$ cat src/rtl/snn_timestep_scheduler.sv
// Timestep scheduler for the 2-output SNN core: accept a sample, clear the core, step it N times,
// count output spikes and report the winner. Optional early exit under SNN_EARLY_EXIT_EN.
module snn_timestep_scheduler #(
    parameter int unsigned STEP_W  = 5,
    parameter int unsigned CNT_W   = 6,
    parameter int unsigned SNN_LAT = 1,
    parameter int unsigned MARGIN  = 4
) (
    input  logic              clk,
    input  logic              rst_n,
    input  logic              in_valid,
    output logic              in_ready,
    input  logic [7:0]        in_data,
    input  logic [STEP_W-1:0] cfg_steps,
    output logic [7:0]        snn_in,
    output logic              snn_clear,
    output logic              snn_step,
    input  logic [1:0]        snn_spikes,
    output logic              res_valid,
    input  logic              res_ready,
    output logic              res_class,
    output logic              res_tie,
    output logic [CNT_W-1:0]  res_cnt0,
    output logic [CNT_W-1:0]  res_cnt1,
    output logic              res_early,
    output logic              busy
);

    localparam int unsigned LAT_W = (SNN_LAT > 1) ? $clog2(SNN_LAT) : 1;
    localparam logic [CNT_W-1:0] CNT_MAX = '1;

    typedef enum logic [2:0] {StIdle, StClear, StRun, StDrain, StDone} state_e;

    state_e             state_q, state_d;
    logic [STEP_W-1:0]  steps_q, steps_d;
    logic [LAT_W-1:0]   drain_q, drain_d;
    logic [CNT_W-1:0]   cnt0_q, cnt0_d, cnt1_q, cnt1_d;
    logic [7:0]         sample_q, sample_d;
    logic [SNN_LAT-1:0] step_dly_q, step_dly_d;
    logic               accept, samp_en, early_hit, step;

    assign accept  = in_valid && in_ready;
    assign samp_en = step_dly_q[SNN_LAT-1];
    assign step    = (state_q == StRun) && !early_hit;

    // snn_step delayed by the core latency marks the cycles whose spikes belong to us
    always_comb begin
        step_dly_d    = step_dly_q << 1;
        step_dly_d[0] = step;
    end

    always_comb begin
        cnt0_d = cnt0_q;
        cnt1_d = cnt1_q;
        if (accept) begin
            cnt0_d = '0;
            cnt1_d = '0;
        end else if (samp_en) begin
            if (snn_spikes[0] && (cnt0_q != CNT_MAX)) cnt0_d = cnt0_q + CNT_W'(1);
            if (snn_spikes[1] && (cnt1_q != CNT_MAX)) cnt1_d = cnt1_q + CNT_W'(1);
        end
    end

`ifdef SNN_EARLY_EXIT_EN
    logic [CNT_W-1:0] diff;
    logic             early_q;

    // Decided on the freshly updated counts so the step in this same cycle is withheld
    assign diff      = (cnt0_d >= cnt1_d) ? (cnt0_d - cnt1_d) : (cnt1_d - cnt0_d);
    assign early_hit = (state_q == StRun) && (32'(diff) >= MARGIN);

    always_ff @(posedge clk or negedge rst_n) begin
        if (!rst_n) begin
            early_q <= 1'b0;
        end else if (accept) begin
            early_q <= 1'b0;
        end else if (early_hit) begin
            early_q <= 1'b1;
        end
    end

    assign res_early = (state_q == StDone) && early_q;
`else
    assign early_hit = 1'b0;
    assign res_early = 1'b0;
`endif

    always_comb begin
        state_d  = state_q;
        steps_d  = steps_q;
        drain_d  = drain_q;
        sample_d = sample_q;
        unique case (state_q)
            StIdle: begin
                if (accept) begin
                    sample_d = in_data;
                    steps_d  = (cfg_steps == '0) ? STEP_W'(1) : cfg_steps;
                    state_d  = StClear;
                end
            end
            StClear: state_d = StRun;
            StRun: begin
                steps_d = steps_q - STEP_W'(1);
                drain_d = LAT_W'(SNN_LAT - 1);
                if (early_hit || (steps_q == STEP_W'(1))) state_d = StDrain;
            end
            StDrain: begin
                if (drain_q == '0) begin
                    state_d = StDone;
                end else begin
                    drain_d = drain_q - LAT_W'(1);
                end
            end
            StDone: begin
                if (res_ready) state_d = StIdle;
            end
            default: state_d = StIdle;
        endcase
    end

    always_ff @(posedge clk or negedge rst_n) begin
        if (!rst_n) begin
            state_q    <= StIdle;
            steps_q    <= '0;
            drain_q    <= '0;
            cnt0_q     <= '0;
            cnt1_q     <= '0;
            sample_q   <= '0;
            step_dly_q <= '0;
        end else begin
            state_q    <= state_d;
            steps_q    <= steps_d;
            drain_q    <= drain_d;
            cnt0_q     <= cnt0_d;
            cnt1_q     <= cnt1_d;
            sample_q   <= sample_d;
            step_dly_q <= step_dly_d;
        end
    end

    // in_ready is held low while reset is asserted
    assign in_ready  = (state_q == StIdle) && rst_n;
    assign busy      = (state_q != StIdle);
    assign snn_in    = sample_q;
    assign snn_clear = (state_q == StClear);
    assign snn_step  = step;
    assign res_valid = (state_q == StDone);
    assign res_class = (state_q == StDone) && (cnt1_q > cnt0_q);
    assign res_tie   = (state_q == StDone) && (cnt0_q == cnt1_q);
    assign res_cnt0  = cnt0_q;
    assign res_cnt1  = cnt1_q;

endmodule

$ cat config.mk
export PLATFORM = asap7
export DESIGN_NAME = snn_timestep_scheduler
export DESIGN_NICKNAME = d
export VERILOG_FILES = /design/src/rtl/snn_timestep_scheduler.sv
export SDC_FILE = /design/constraint.sdc
export NUM_CORES = 1
export LEC_CHECK = 0
export BUFFER_PORTS_ARGS = -buffer_cell BUFx2_ASAP7_75t_R
export CORE_MARGIN = 2
export CORE_UTILIZATION = 30
export CORNER = BC
export DETAILED_ROUTE_END_ITERATION = 8
export GPL_ROUTABILITY_DRIVEN = 1
export HOLD_SLACK_MARGIN = 15.0
export PLACE_DENSITY = 0.54
export SKIP_CTS_REPAIR_TIMING = 1
export SYNTH_ARGS = -nofsm -noshare
export SYNTH_HDL_FRONTEND = slang
export SYNTH_SLANG_ARGS = --single-unit
export TNS_END_PERCENT = 100
$ cat constraint.sdc
# times in ps, capacitances in fF
create_clock -name clk -period 180 [get_ports clk]
set_clock_uncertainty 20 [all_clocks]
set_input_delay 18 -clock clk [delete_from_list [all_inputs] [get_ports clk]]
set_output_delay 18 -clock clk [all_outputs]
set_load 10 [all_outputs]
==> impl_metrics.csv, run 1 <==
group,metric,value,unit
die,start_util,0.314,
power_and_ir_drop,leakage,26.9,nW
timing,slew_headroom,0.839,
hold_path,min-delay-path-class,"in2reg",
route,drt_pre_antenna_iters,2,
synthesis,synth_area_leaders,"DFFASRHQNx1 43%, INVx1 5.8%, AO21x1 5.1%, XNOR2x2 5.0%, AND3x1 4.8%",
clocking,cts_root_buffer,"BUFx2",
die,rows,33,
finish,syn2layout_area_growth,68.3,%
setup_path,slowest_delay,48,ps
setup_path,path_buf_inv,1,
clocking,numCtsBuffers,5,
synthesis,ys.warnings.count,1,
finish,final_cell_mix,"88 x BUFx2, 51 x BUFx3, 29 x DFFASRHQNx1, 29 x TIEHIx1, 24 x INVx1",
status,violations,"setup timing",
synthesis,netlist_area,25.7,um^2
placed_design,post-place-ws,-18.7,ps
timing,drv_slew,0,
setup_path,crit_path_frequent_cell,"OA211x2",
synthesis,ys_ff_latch,29,
setup_path,r2r-end,"res_cnt1[1]",
synthesis,synth_cells,189,
die,fp.dieH,13.3,um
route,route.detailed.drc,0,
power_and_ir_drop,powerDensity,46400,mW/mm^2
setup_path,r2r_cells,6,
global_routing,grt_overflow_total,0,
placed_design,portBuffers,45,
timing,layout_setup_ws,-51.6,ps
global_routing,grt_pass1_vias,1885,
setup_path,start_kind,"flop",
timing,setup_viol,23,
timing,tightest_slew,51.5,ps
timing,min_period,232,ps
synthesis,async_flop_share,1.00,
timing,rsz0062_at_grt,"yes",
setup_path,cpMaxStageDelayCell,"DFFASRHQNx1",
setup_path,path_depth,5,
clocking,path_clk_slew,20,ps
timing,fmax,4.32,GHz
clocking,htreeDepth,2,
synthesis,synth_cell_types,38,
clocking,clk_latency,36,ps
setup_path,path_cells,"XNOR2x2 -> AND4x2 -> OA211x2 -> OA211x2 -> BUFx6f",
route,wire_per_inst,1.57,um
setup_path,crit_family,"compound AO/OA/AOI/OAI gates",
timing,setup_tns,-320,ps
global_routing,grt_max_degree,22,
global_routing,grt_pass1_wl,962,um
finish,final_util,0.528,
setup_path,r2r_setup_slack,-22,ps
setup_path,r2r_start,"res_cnt1[3]",
global_routing,grt_use_total,0.0422,
clocking,clock-sinks,29,
power_and_ir_drop,fin_total_pwr,2.01,mW
placed_design,dpl.hpwl,504,um
finish,diodes,0,
synthesis,synth_top_area_cell,"DFFASRHQNx1",
placed_design,place_inst,354,
finish,nFillCells,437,
synthesis,avgSynthCellArea,0.136,um^2
timing,hold_viol_final,0,
placed_design,gp_congestion,0.537,
synthesis,yosys.area.top_type_share,0.428,
die,die-width,13.3,um
job,maxCapViolations,0,
setup_path,critPathCaptureType,"output port",
clocking,cts_tree,"built",
power_and_ir_drop,vdd_drop_max,11100,uV
setup_path,cp-endpoint,"res_class",
route,first_iter_violations,64,
synthesis,yosysSeqAreaShare,0.428,
route,ant_nets,0,
setup_path,required,142,ps
status,status,"finished with violations",
synthesis,synthFlopType,"DFFASRHQNx1",
die,die-area,176,um^2
die,pin_count,47,
finish,mostFrequentLayoutCell,"BUFx2",
timing,finalCritPeriodShare,1.29,
route,vias_per_cell,5.36,
setup_path,arrival,194,ps
setup_path,crit_fanout,2,
finish,drive_gt1_frac,0.598,
setup_path,critical_path.startpoint,"res_cnt0[3]",
setup_path,setup.worst_path.class,"reg2out",
die,core_area,81.8,um^2
route,via_count,2351,
route,wl,691,um
finish,nets,392,
clocking,cts_buffer_depth,2,
hold_path,hold_depth,5,
finish,stdcell_count,439,
==> state kept, by name, indices dropped and copies added (netlist names) <==
register	cells
state_q	3
res_cnt1	6
snn_in	8
samp_en	1
res_cnt0	6
steps_q	5
==> cells by family after synthesis <==
logic type,share of synthesized area
simple gates,0.228
buf+inv,0.0994
compound gates,0.184
flops,0.428
xor+xnor,0.0568
other cells,0.00341
==> worst min-delay path: cells and delay by family <==
family	cells	cell delay, ps
and+or+nand+nor	1	14
buffers and inverters	2	22
AOI/OAI and AO/OA	1	23
xor gates and xnor gates	1	8
==> cell usage after synthesis (4+ instances only) <==
cell type    instances
DFFASRHQNx1         29
OA211x2              7
NAND2x1              6
XNOR2x2              8
AND3x1              14
OR4x1                6
OR3x1                8
AO21x1              15
INVx1               34
AOI21x1              4
AND2x2               6
OA21x2               9
==> metal layers <==
layer  vias up  routed length, um  global-route usage
M7           -                  0                   0
M3         115                316              0.0715
M2        1249                283               0.102
M6           0                  0                   0
M4          21                 72              0.0227
M1         966                  -                   -
M5           0                 18              0.0121
==> stage by stage <==
stage / cell area [um^2] / hold WS, ps
5_1_grt: 43.2 / 16.8
6_report: 43.2 / 16.5
3_3_place_gp: 34.7 / 5.32
2_1_floorplan: 27.3 / -18.9
4_1_cts: 35.3 / -35.4
3_5_place_dp: 34.7 / 5.32
==> layout make-up <==
type	count	area [um^2]	area share
Clock buffer	7	0.612	0.0142
Inverter	36	1.79	0.0415
Multi-Input combinational cell	113	12.3	0.286
Sequential cell	29	11.0	0.254
Tap cell	66	1.92	0.0445
Tie cell	30	1.31	0.0304
Timing Repair Buffer	158	14.2	0.329
==> how the worst min path moves through the flow <==
stage / from / endpoint
final: snn_spikes[0] / res_cnt0[0]
after global routing: snn_spikes[0] / res_cnt0[0]
after CTS: res_ready / state_q[2]
after detailed placement: res_ready / state_q[2]
after global placement: res_ready / state_q[2]
after floorplan: rst_n / res_cnt0[0]
==> where the power goes <==
part / internal [mW] / total [mW] / switching, mW / leakage [nW]
clock network: 0.0692 / 0.148 / 0.0788 / 0.413
logic: 0.700 / 1.44 / 0.736 / 23.3
registers: 0.350 / 0.422 / 0.0721 / 3.18
total: 1.12 / 2.01 / 0.887 / 26.9
Note: power is estimated with default switching activity, not from simulation.
==> run 2, diff against run 1 <==
--- a/config.mk
+++ b/config.mk
@@ -5,10 +5,11 @@
 export SDC_FILE = /design/constraint.sdc
 export NUM_CORES = 1
 export LEC_CHECK = 0
-export BUFFER_PORTS_ARGS = -buffer_cell BUFx2_ASAP7_75t_R
+export BUFFER_PORTS_ARGS = -buffer_cell BUFx4_ASAP7_75t_R
 export CORE_MARGIN = 2
 export CORE_UTILIZATION = 30
 export CORNER = BC
+export CTS_BUF_LIST = BUFx16f_ASAP7_75t_R
 export DETAILED_ROUTE_END_ITERATION = 8
 export GPL_ROUTABILITY_DRIVEN = 1
 export HOLD_SLACK_MARGIN = 15.0
==> run 2 against run 1 <==
The run still ends with setup timing unresolved. First-iteration DRC count is 34% lower. Register-to-register slack worse by 2 ps. Total power is 13% higher. Non-clock buffer count is 17 lower. Maximum frequency is 3.6% higher. Utilization is 0.57 points higher. Sequential power is 2% higher. Flip-flop and latch count stayed put. Critical path type unchanged. Largest power group unchanged.
==> impl_metrics.csv, run 2 (synthesized netlist as in run 1, its figures left out) <==
group,metric,value,unit
route,vias_per_cell,5.51,
global_routing,grt_overflow_total,0,
die,pin_count,47,
global_routing,grt_max_degree,21,
setup_path,start_kind,"flop",
finish,diodes,0,
power_and_ir_drop,p_int,1.34,mW
status,violations,"setup timing",
status,status,"finished with violations",
die,core_area,81.8,um^2
route,drt_pre_antenna_iters,3,
route,via_count,2331,
timing,slew_headroom,0.851,
power_and_ir_drop,swShare,0.409,
finish,nFillCells,446,
route,wl_m4,75,um
finish,largest_reg_flops,8,
clocking,cts_tree,"built",
finish,multiInputGateArea,12.4,um^2
finish,final_cell_mix,"51 x BUFx3, 36 x BUFx2, 32 x BUFx4",
route,ant_nets,0,
timing,hold_viol_final,0,
clocking,cts_root_buffer,"BUFx16f",
clocking,clk_latency,31,ps
power_and_ir_drop,vdd_drop_max,10600,uV
timing,setup_viol,27,
timing,rsz0062_at_grt,"yes",
global_routing,grt_pass1_wl,959,um
route,wire_per_inst,1.65,um
route,wl,696,um
power_and_ir_drop,powerDensity,51800,mW/mm^2
setup_path,arrival,186,ps
finish,final_util,0.534,
timing,tightest_slew,47.8,ps
clocking,htreeDepth,2,
finish,syn2layout_area_growth,70.1,%
timing,min_period,224,ps
setup_path,critPathCaptureType,"output port",
die,fp.dieH,13.3,um
setup_path,crit_fanout,2,
route,route.detailed.drc,0,
clocking,cts_buffer_depth,2,
setup_path,slowest_delay,44,ps
hold_path,min-delay-path-class,"in2reg",
timing,drv_slew,0,
timing,fmax,4.47,GHz
route,first_iter_violations,42,
placed_design,dpl.hpwl,503,um
placed_design,gp_congestion,0.552,
die,die-width,13.3,um
setup_path,critical_path.startpoint,"res_cnt1[3]",
finish,regArea,11.0,um^2
global_routing,grt_use_total,0.0428,
timing,finalCritPeriodShare,1.24,
power_and_ir_drop,combPwrFrac,0.642,
timing,layout_setup_ws,-43.7,ps
global_routing,grt_pass1_vias,1929,
placed_design,portBuffers,45,
finish,nets,375,
setup_path,cpMaxStageDelayCell,"DFFASRHQNx1",
timing,hold_ws,15.2,ps
placed_design,post-place-ws,-22.1,ps
die,die-area,176,um^2
setup_path,r2r_start,"res_cnt1[3]",
clocking,path_clk_slew,8,ps
setup_path,setup.worst_path.class,"reg2out",
route,wl_m3,321,um
power_and_ir_drop,leakage,27.9,nW
route,wl_m2,275,um
power_and_ir_drop,switchingPower,0.925,mW
setup_path,crit_path_frequent_cell,"OA211x2",
power_and_ir_drop,sequentialPowerShare,0.191,
timing,setup_tns,-328,ps
die,rows,33,
clocking,clock-sinks,29,
finish,drive_gt1_frac,0.577,
clocking,numCtsBuffers,5,
hold_path,min_from,"snn_spikes[1]",
finish,mostFrequentLayoutCell,"BUFx3",
setup_path,path_cells,"XNOR2x2 -> AND4x2 -> OA211x2 -> OA211x2 -> BUFx6f",
die,start_util,0.314,
power_and_ir_drop,fin_total_pwr,2.26,mW
job,maxCapViolations,0,
power_and_ir_drop,clock_power_share,0.168,
setup_path,required,142,ps
## run 2: cell count changes in the layout (fill, tap and decap cells not counted), sizes merged
cell and delta:
BUF -19, INV +3
## run 2: layout make-up
cell class	count	area share
clock inverters	3	0.00467
inverters	36	0.0401
well taps	66	0.0441
repair buffers	141	0.310
clock buffers	5	0.0367
tie cells	30	0.0300
flip-flops and latches	29	0.252
multi-input cells	113	0.283
## run 2: final timing paths
kind	end	slack [ps]	cells after the start
min reg2reg	snn_in[2]	28	2
max reg2reg	res_cnt1[1]	-23	6
min in group asynchronous	res_cnt0[4]	17	4
max in group asynchronous	res_cnt1[5]	103	5
min	res_cnt1[0]	15	4
max	res_class	-44	5
## run 2: metrics by stage
step | std cells | area (um^2)
2_1_floorplan | 217 | 27.3
3_3_place_gp | 354 | 35.9
3_5_place_dp | 354 | 35.9
4_1_cts | 362 | 37.7
5_1_grt | 423 | 43.7
6_report | 423 | 43.7
## run 2: layer usage
layer  part of all wire  global-route usage  vias up
M6                    0                   0        0
M4                 0.11              0.0261       24
M2                 0.40              0.0945     1258
M1                    -                   -      933
M3                 0.46              0.0767      116
M7                    0                   0        -
M5                0.034              0.0132        0
## run 2: critical path: cells and delay by family, from the launching register on
family	cells	cell delay [ps]
DFF	1	44
AOI/OAI and AO/OA	2	41
and+or+nand+nor	1	28
xor gates and xnor gates	1	24
buffers and inverters	1	16
## run 2: power groups by stage
stage | registers [mW] | logic (mW) | clock network (mW)
global route | 0.437 | 1.50 | 0.387
finish | 0.431 | 1.45 | 0.379
global placement | 0.437 | 1.22 | 0
CTS | 0.435 | 1.22 | 0.379
floorplan | 0.443 | 0.841 | 0
detailed placement | 0.438 | 1.22 | 0
==> run 3, diff against run 2 <==
--- a/config.mk
+++ b/config.mk
@@ -5,15 +5,17 @@
 export SDC_FILE = /design/constraint.sdc
 export NUM_CORES = 1
 export LEC_CHECK = 0
-export BUFFER_PORTS_ARGS = -buffer_cell BUFx4_ASAP7_75t_R
+export BUFFER_PORTS_ARGS = -buffer_cell BUFx2_ASAP7_75t_R
+export CELL_PAD_IN_SITES_DETAIL_PLACEMENT = 0
+export CELL_PAD_IN_SITES_GLOBAL_PLACEMENT = 2
 export CORE_MARGIN = 2
-export CORE_UTILIZATION = 30
+export CORE_UTILIZATION = 32
 export CORNER = BC
 export CTS_BUF_LIST = BUFx16f_ASAP7_75t_R
 export DETAILED_ROUTE_END_ITERATION = 8
 export GPL_ROUTABILITY_DRIVEN = 1
 export HOLD_SLACK_MARGIN = 15.0
-export PLACE_DENSITY = 0.54
+export PLACE_DENSITY = 0.79
 export SKIP_CTS_REPAIR_TIMING = 1
 export SYNTH_ARGS = -nofsm -noshare
 export SYNTH_HDL_FRONTEND = slang
==> run 3 against run 2 <==
The run still ends with setup timing unresolved. Flip-flop and latch count unchanged. Largest power group unchanged. Total power is 2.8% lower. Die area decreased by 4.4%. Combinational power down 3%. Global-route usage is 0.075 points higher. Via count barely moved. Maximum frequency grew 0.52%. Utilization is 2.2 points higher. Clock-buffer cell count unchanged. Wire length decreased by 3.7%. Sequential power is 1% lower. Non-clock buffer count fell by 1.
==> impl_metrics.csv, run 3 (synthesized netlist as in run 1, its figures left out) <==
group,metric,value,unit
setup_path,start_kind,"flop",
job,maxCapViolations,0,
power_and_ir_drop,leakage,26.1,nW
timing,drv_slew,0,
timing,slew_headroom,0.798,
placed_design,dpl_cell_area,34.8,um^2
finish,final_cell_mix,"75 x BUFx2, 47 x BUFx3, 29 x DFFASRHQNx1, 29 x TIEHIx1, 27 x INVx1",
die,rows,32,
clocking,clock-sinks,29,
clocking,numCtsBuffers,5,
finish,drive_gt1_frac,0.569,
setup_path,crit_fanout,2,
timing,hold_viol_final,0,
placed_design,gp_congestion,0.544,
hold_path,min_from,"cfg_steps[2]",
power_and_ir_drop,sequentialPowerShare,0.193,
setup_path,arrival,185,ps
global_routing,grt_pass1_wl,926,um
power_and_ir_drop,switchingPower,0.908,mW
hold_path,min-delay-path-class,"in2reg",
finish,mostFrequentLayoutCell,"BUFx2",
power_and_ir_drop,powerDensity,51700,mW/mm^2
timing,setup_viol,25,
finish,diodes,0,
die,start_util,0.336,
finish,largest_reg_flops,8,
setup_path,required,142,ps
die,core_area,76.5,um^2
die,pin_count,47,
route,via_count,2330,
timing,tightest_slew,64.6,ps
placed_design,place_inst,353,
clocking,cts_buffer_depth,2,
global_routing,grt_max_degree,30,
timing,min_period,223,ps
status,status,"finished with violations",
clocking,path_clk_slew,7,ps
route,route.detailed.drc,0,
setup_path,critPathCaptureType,"output port",
power_and_ir_drop,combPwrFrac,0.641,
route,wire_per_inst,1.60,um
route,wl,670,um
route,drt_pre_antenna_iters,2,
power_and_ir_drop,clock_power_share,0.166,
placed_design,post-place-ws,-20.2,ps
timing,rsz0062_at_grt,"yes",
status,violations,"setup timing",
finish,stdcell_count,419,
finish,final_util,0.556,
setup_path,critical_path.startpoint,"res_cnt1[5]",
power_and_ir_drop,swShare,0.413,
placed_design,dpl.hpwl,489,um
placed_design,portBuffers,45,
clocking,clk_latency,31,ps
route,ant_nets,0,
finish,stdcell_area,42.5,um^2
global_routing,grt_overflow_total,0,
global_routing,grt_pass1_vias,1885,
route,vias_per_cell,5.56,
timing,finalCritPeriodShare,1.24,
route,first_iter_violations,41,
finish,syn2layout_area_growth,65.6,%
global_routing,grt_use_total,0.0435,
clocking,htreeDepth,2,
power_and_ir_drop,vdd_drop_max,11800,uV
die,fp.dieH,13.0,um
setup_path,r2r_start,"res_cnt1[0]",
timing,fmax,4.49,GHz
power_and_ir_drop,fin_total_pwr,2.20,mW
finish,nets,374,
die,die-area,168,um^2
clocking,cts_tree,"built",
power_and_ir_drop,p_int,1.29,mW
setup_path,setup.worst_path.class,"reg2out",
clocking,cts_root_buffer,"BUFx16f",
timing,layout_setup_ws,-42.5,ps
die,die-width,13.0,um
run 3: cell count changes in the layout (fill, tap and decap cells not counted), sizes merged:
| cell | change |
|---|---|
| INV | -1 |
| BUF | -1 |
run 3: final timing paths:
path | end | slack (ps) | cells past startpoint
setup / recovery | res_class | -43 | 5
hold / removal | steps_q[2] | 16 | 5
setup reg to reg | res_cnt1[1] | -18 | 5
hold reg to reg | snn_in[2] | 28 | 2
max in group asynchronous | res_cnt0[0] | 106 | 4
min in group asynchronous | steps_q[4] | 17 | 4
run 3: layout make-up:
cell class              count  area [um^2]
clock buffers               5         1.60
clock inverters             2        0.102
inverters                  36         1.81
flip-flops and latches     29         11.0
tie cells                  30         1.31
repair buffers            140         12.5
well taps                  64         1.87
multi-input cells         113         12.3
fillers                   403         34.0
run 3: layer usage:
metal	global-route usage	part of all wire	wire length, um
M4	0.0202	0.082	55
M5	0.0190	0.055	37
M6	0	0	0
M7	0	0	0
M2	0.0938	0.39	258
M3	0.0808	0.47	318
run 3: critical path, stage by stage, from the launching register on:
cell         delay (ps)
DFFASRHQNx1          43
XNOR2x2              24
AND4x2               28
OA211x2              20
OA211x2              20
BUFx6f               16
run 3: power groups by stage:
stage / Sequential, mW / Clock, mW / Combinational (mW)
5_1_grt: 0.431 / 0.374 / 1.46
3_5_place_dp: 0.434 / 0 / 1.18
3_3_place_gp: 0.434 / 0 / 1.19
2_1_floorplan: 0.443 / 0 / 0.841
6_report: 0.425 / 0.364 / 1.41
4_1_cts: 0.431 / 0.365 / 1.19
run 3: through the flow:
stage                     setup TNS (ps)  hold WS (ps)
after floorplan                    -50.1         -18.9
after global placement              -148          6.03
after detailed placement            -155          5.72
after CTS                           -327         -26.7
after global routing                -412          17.8
final                               -280          16.5
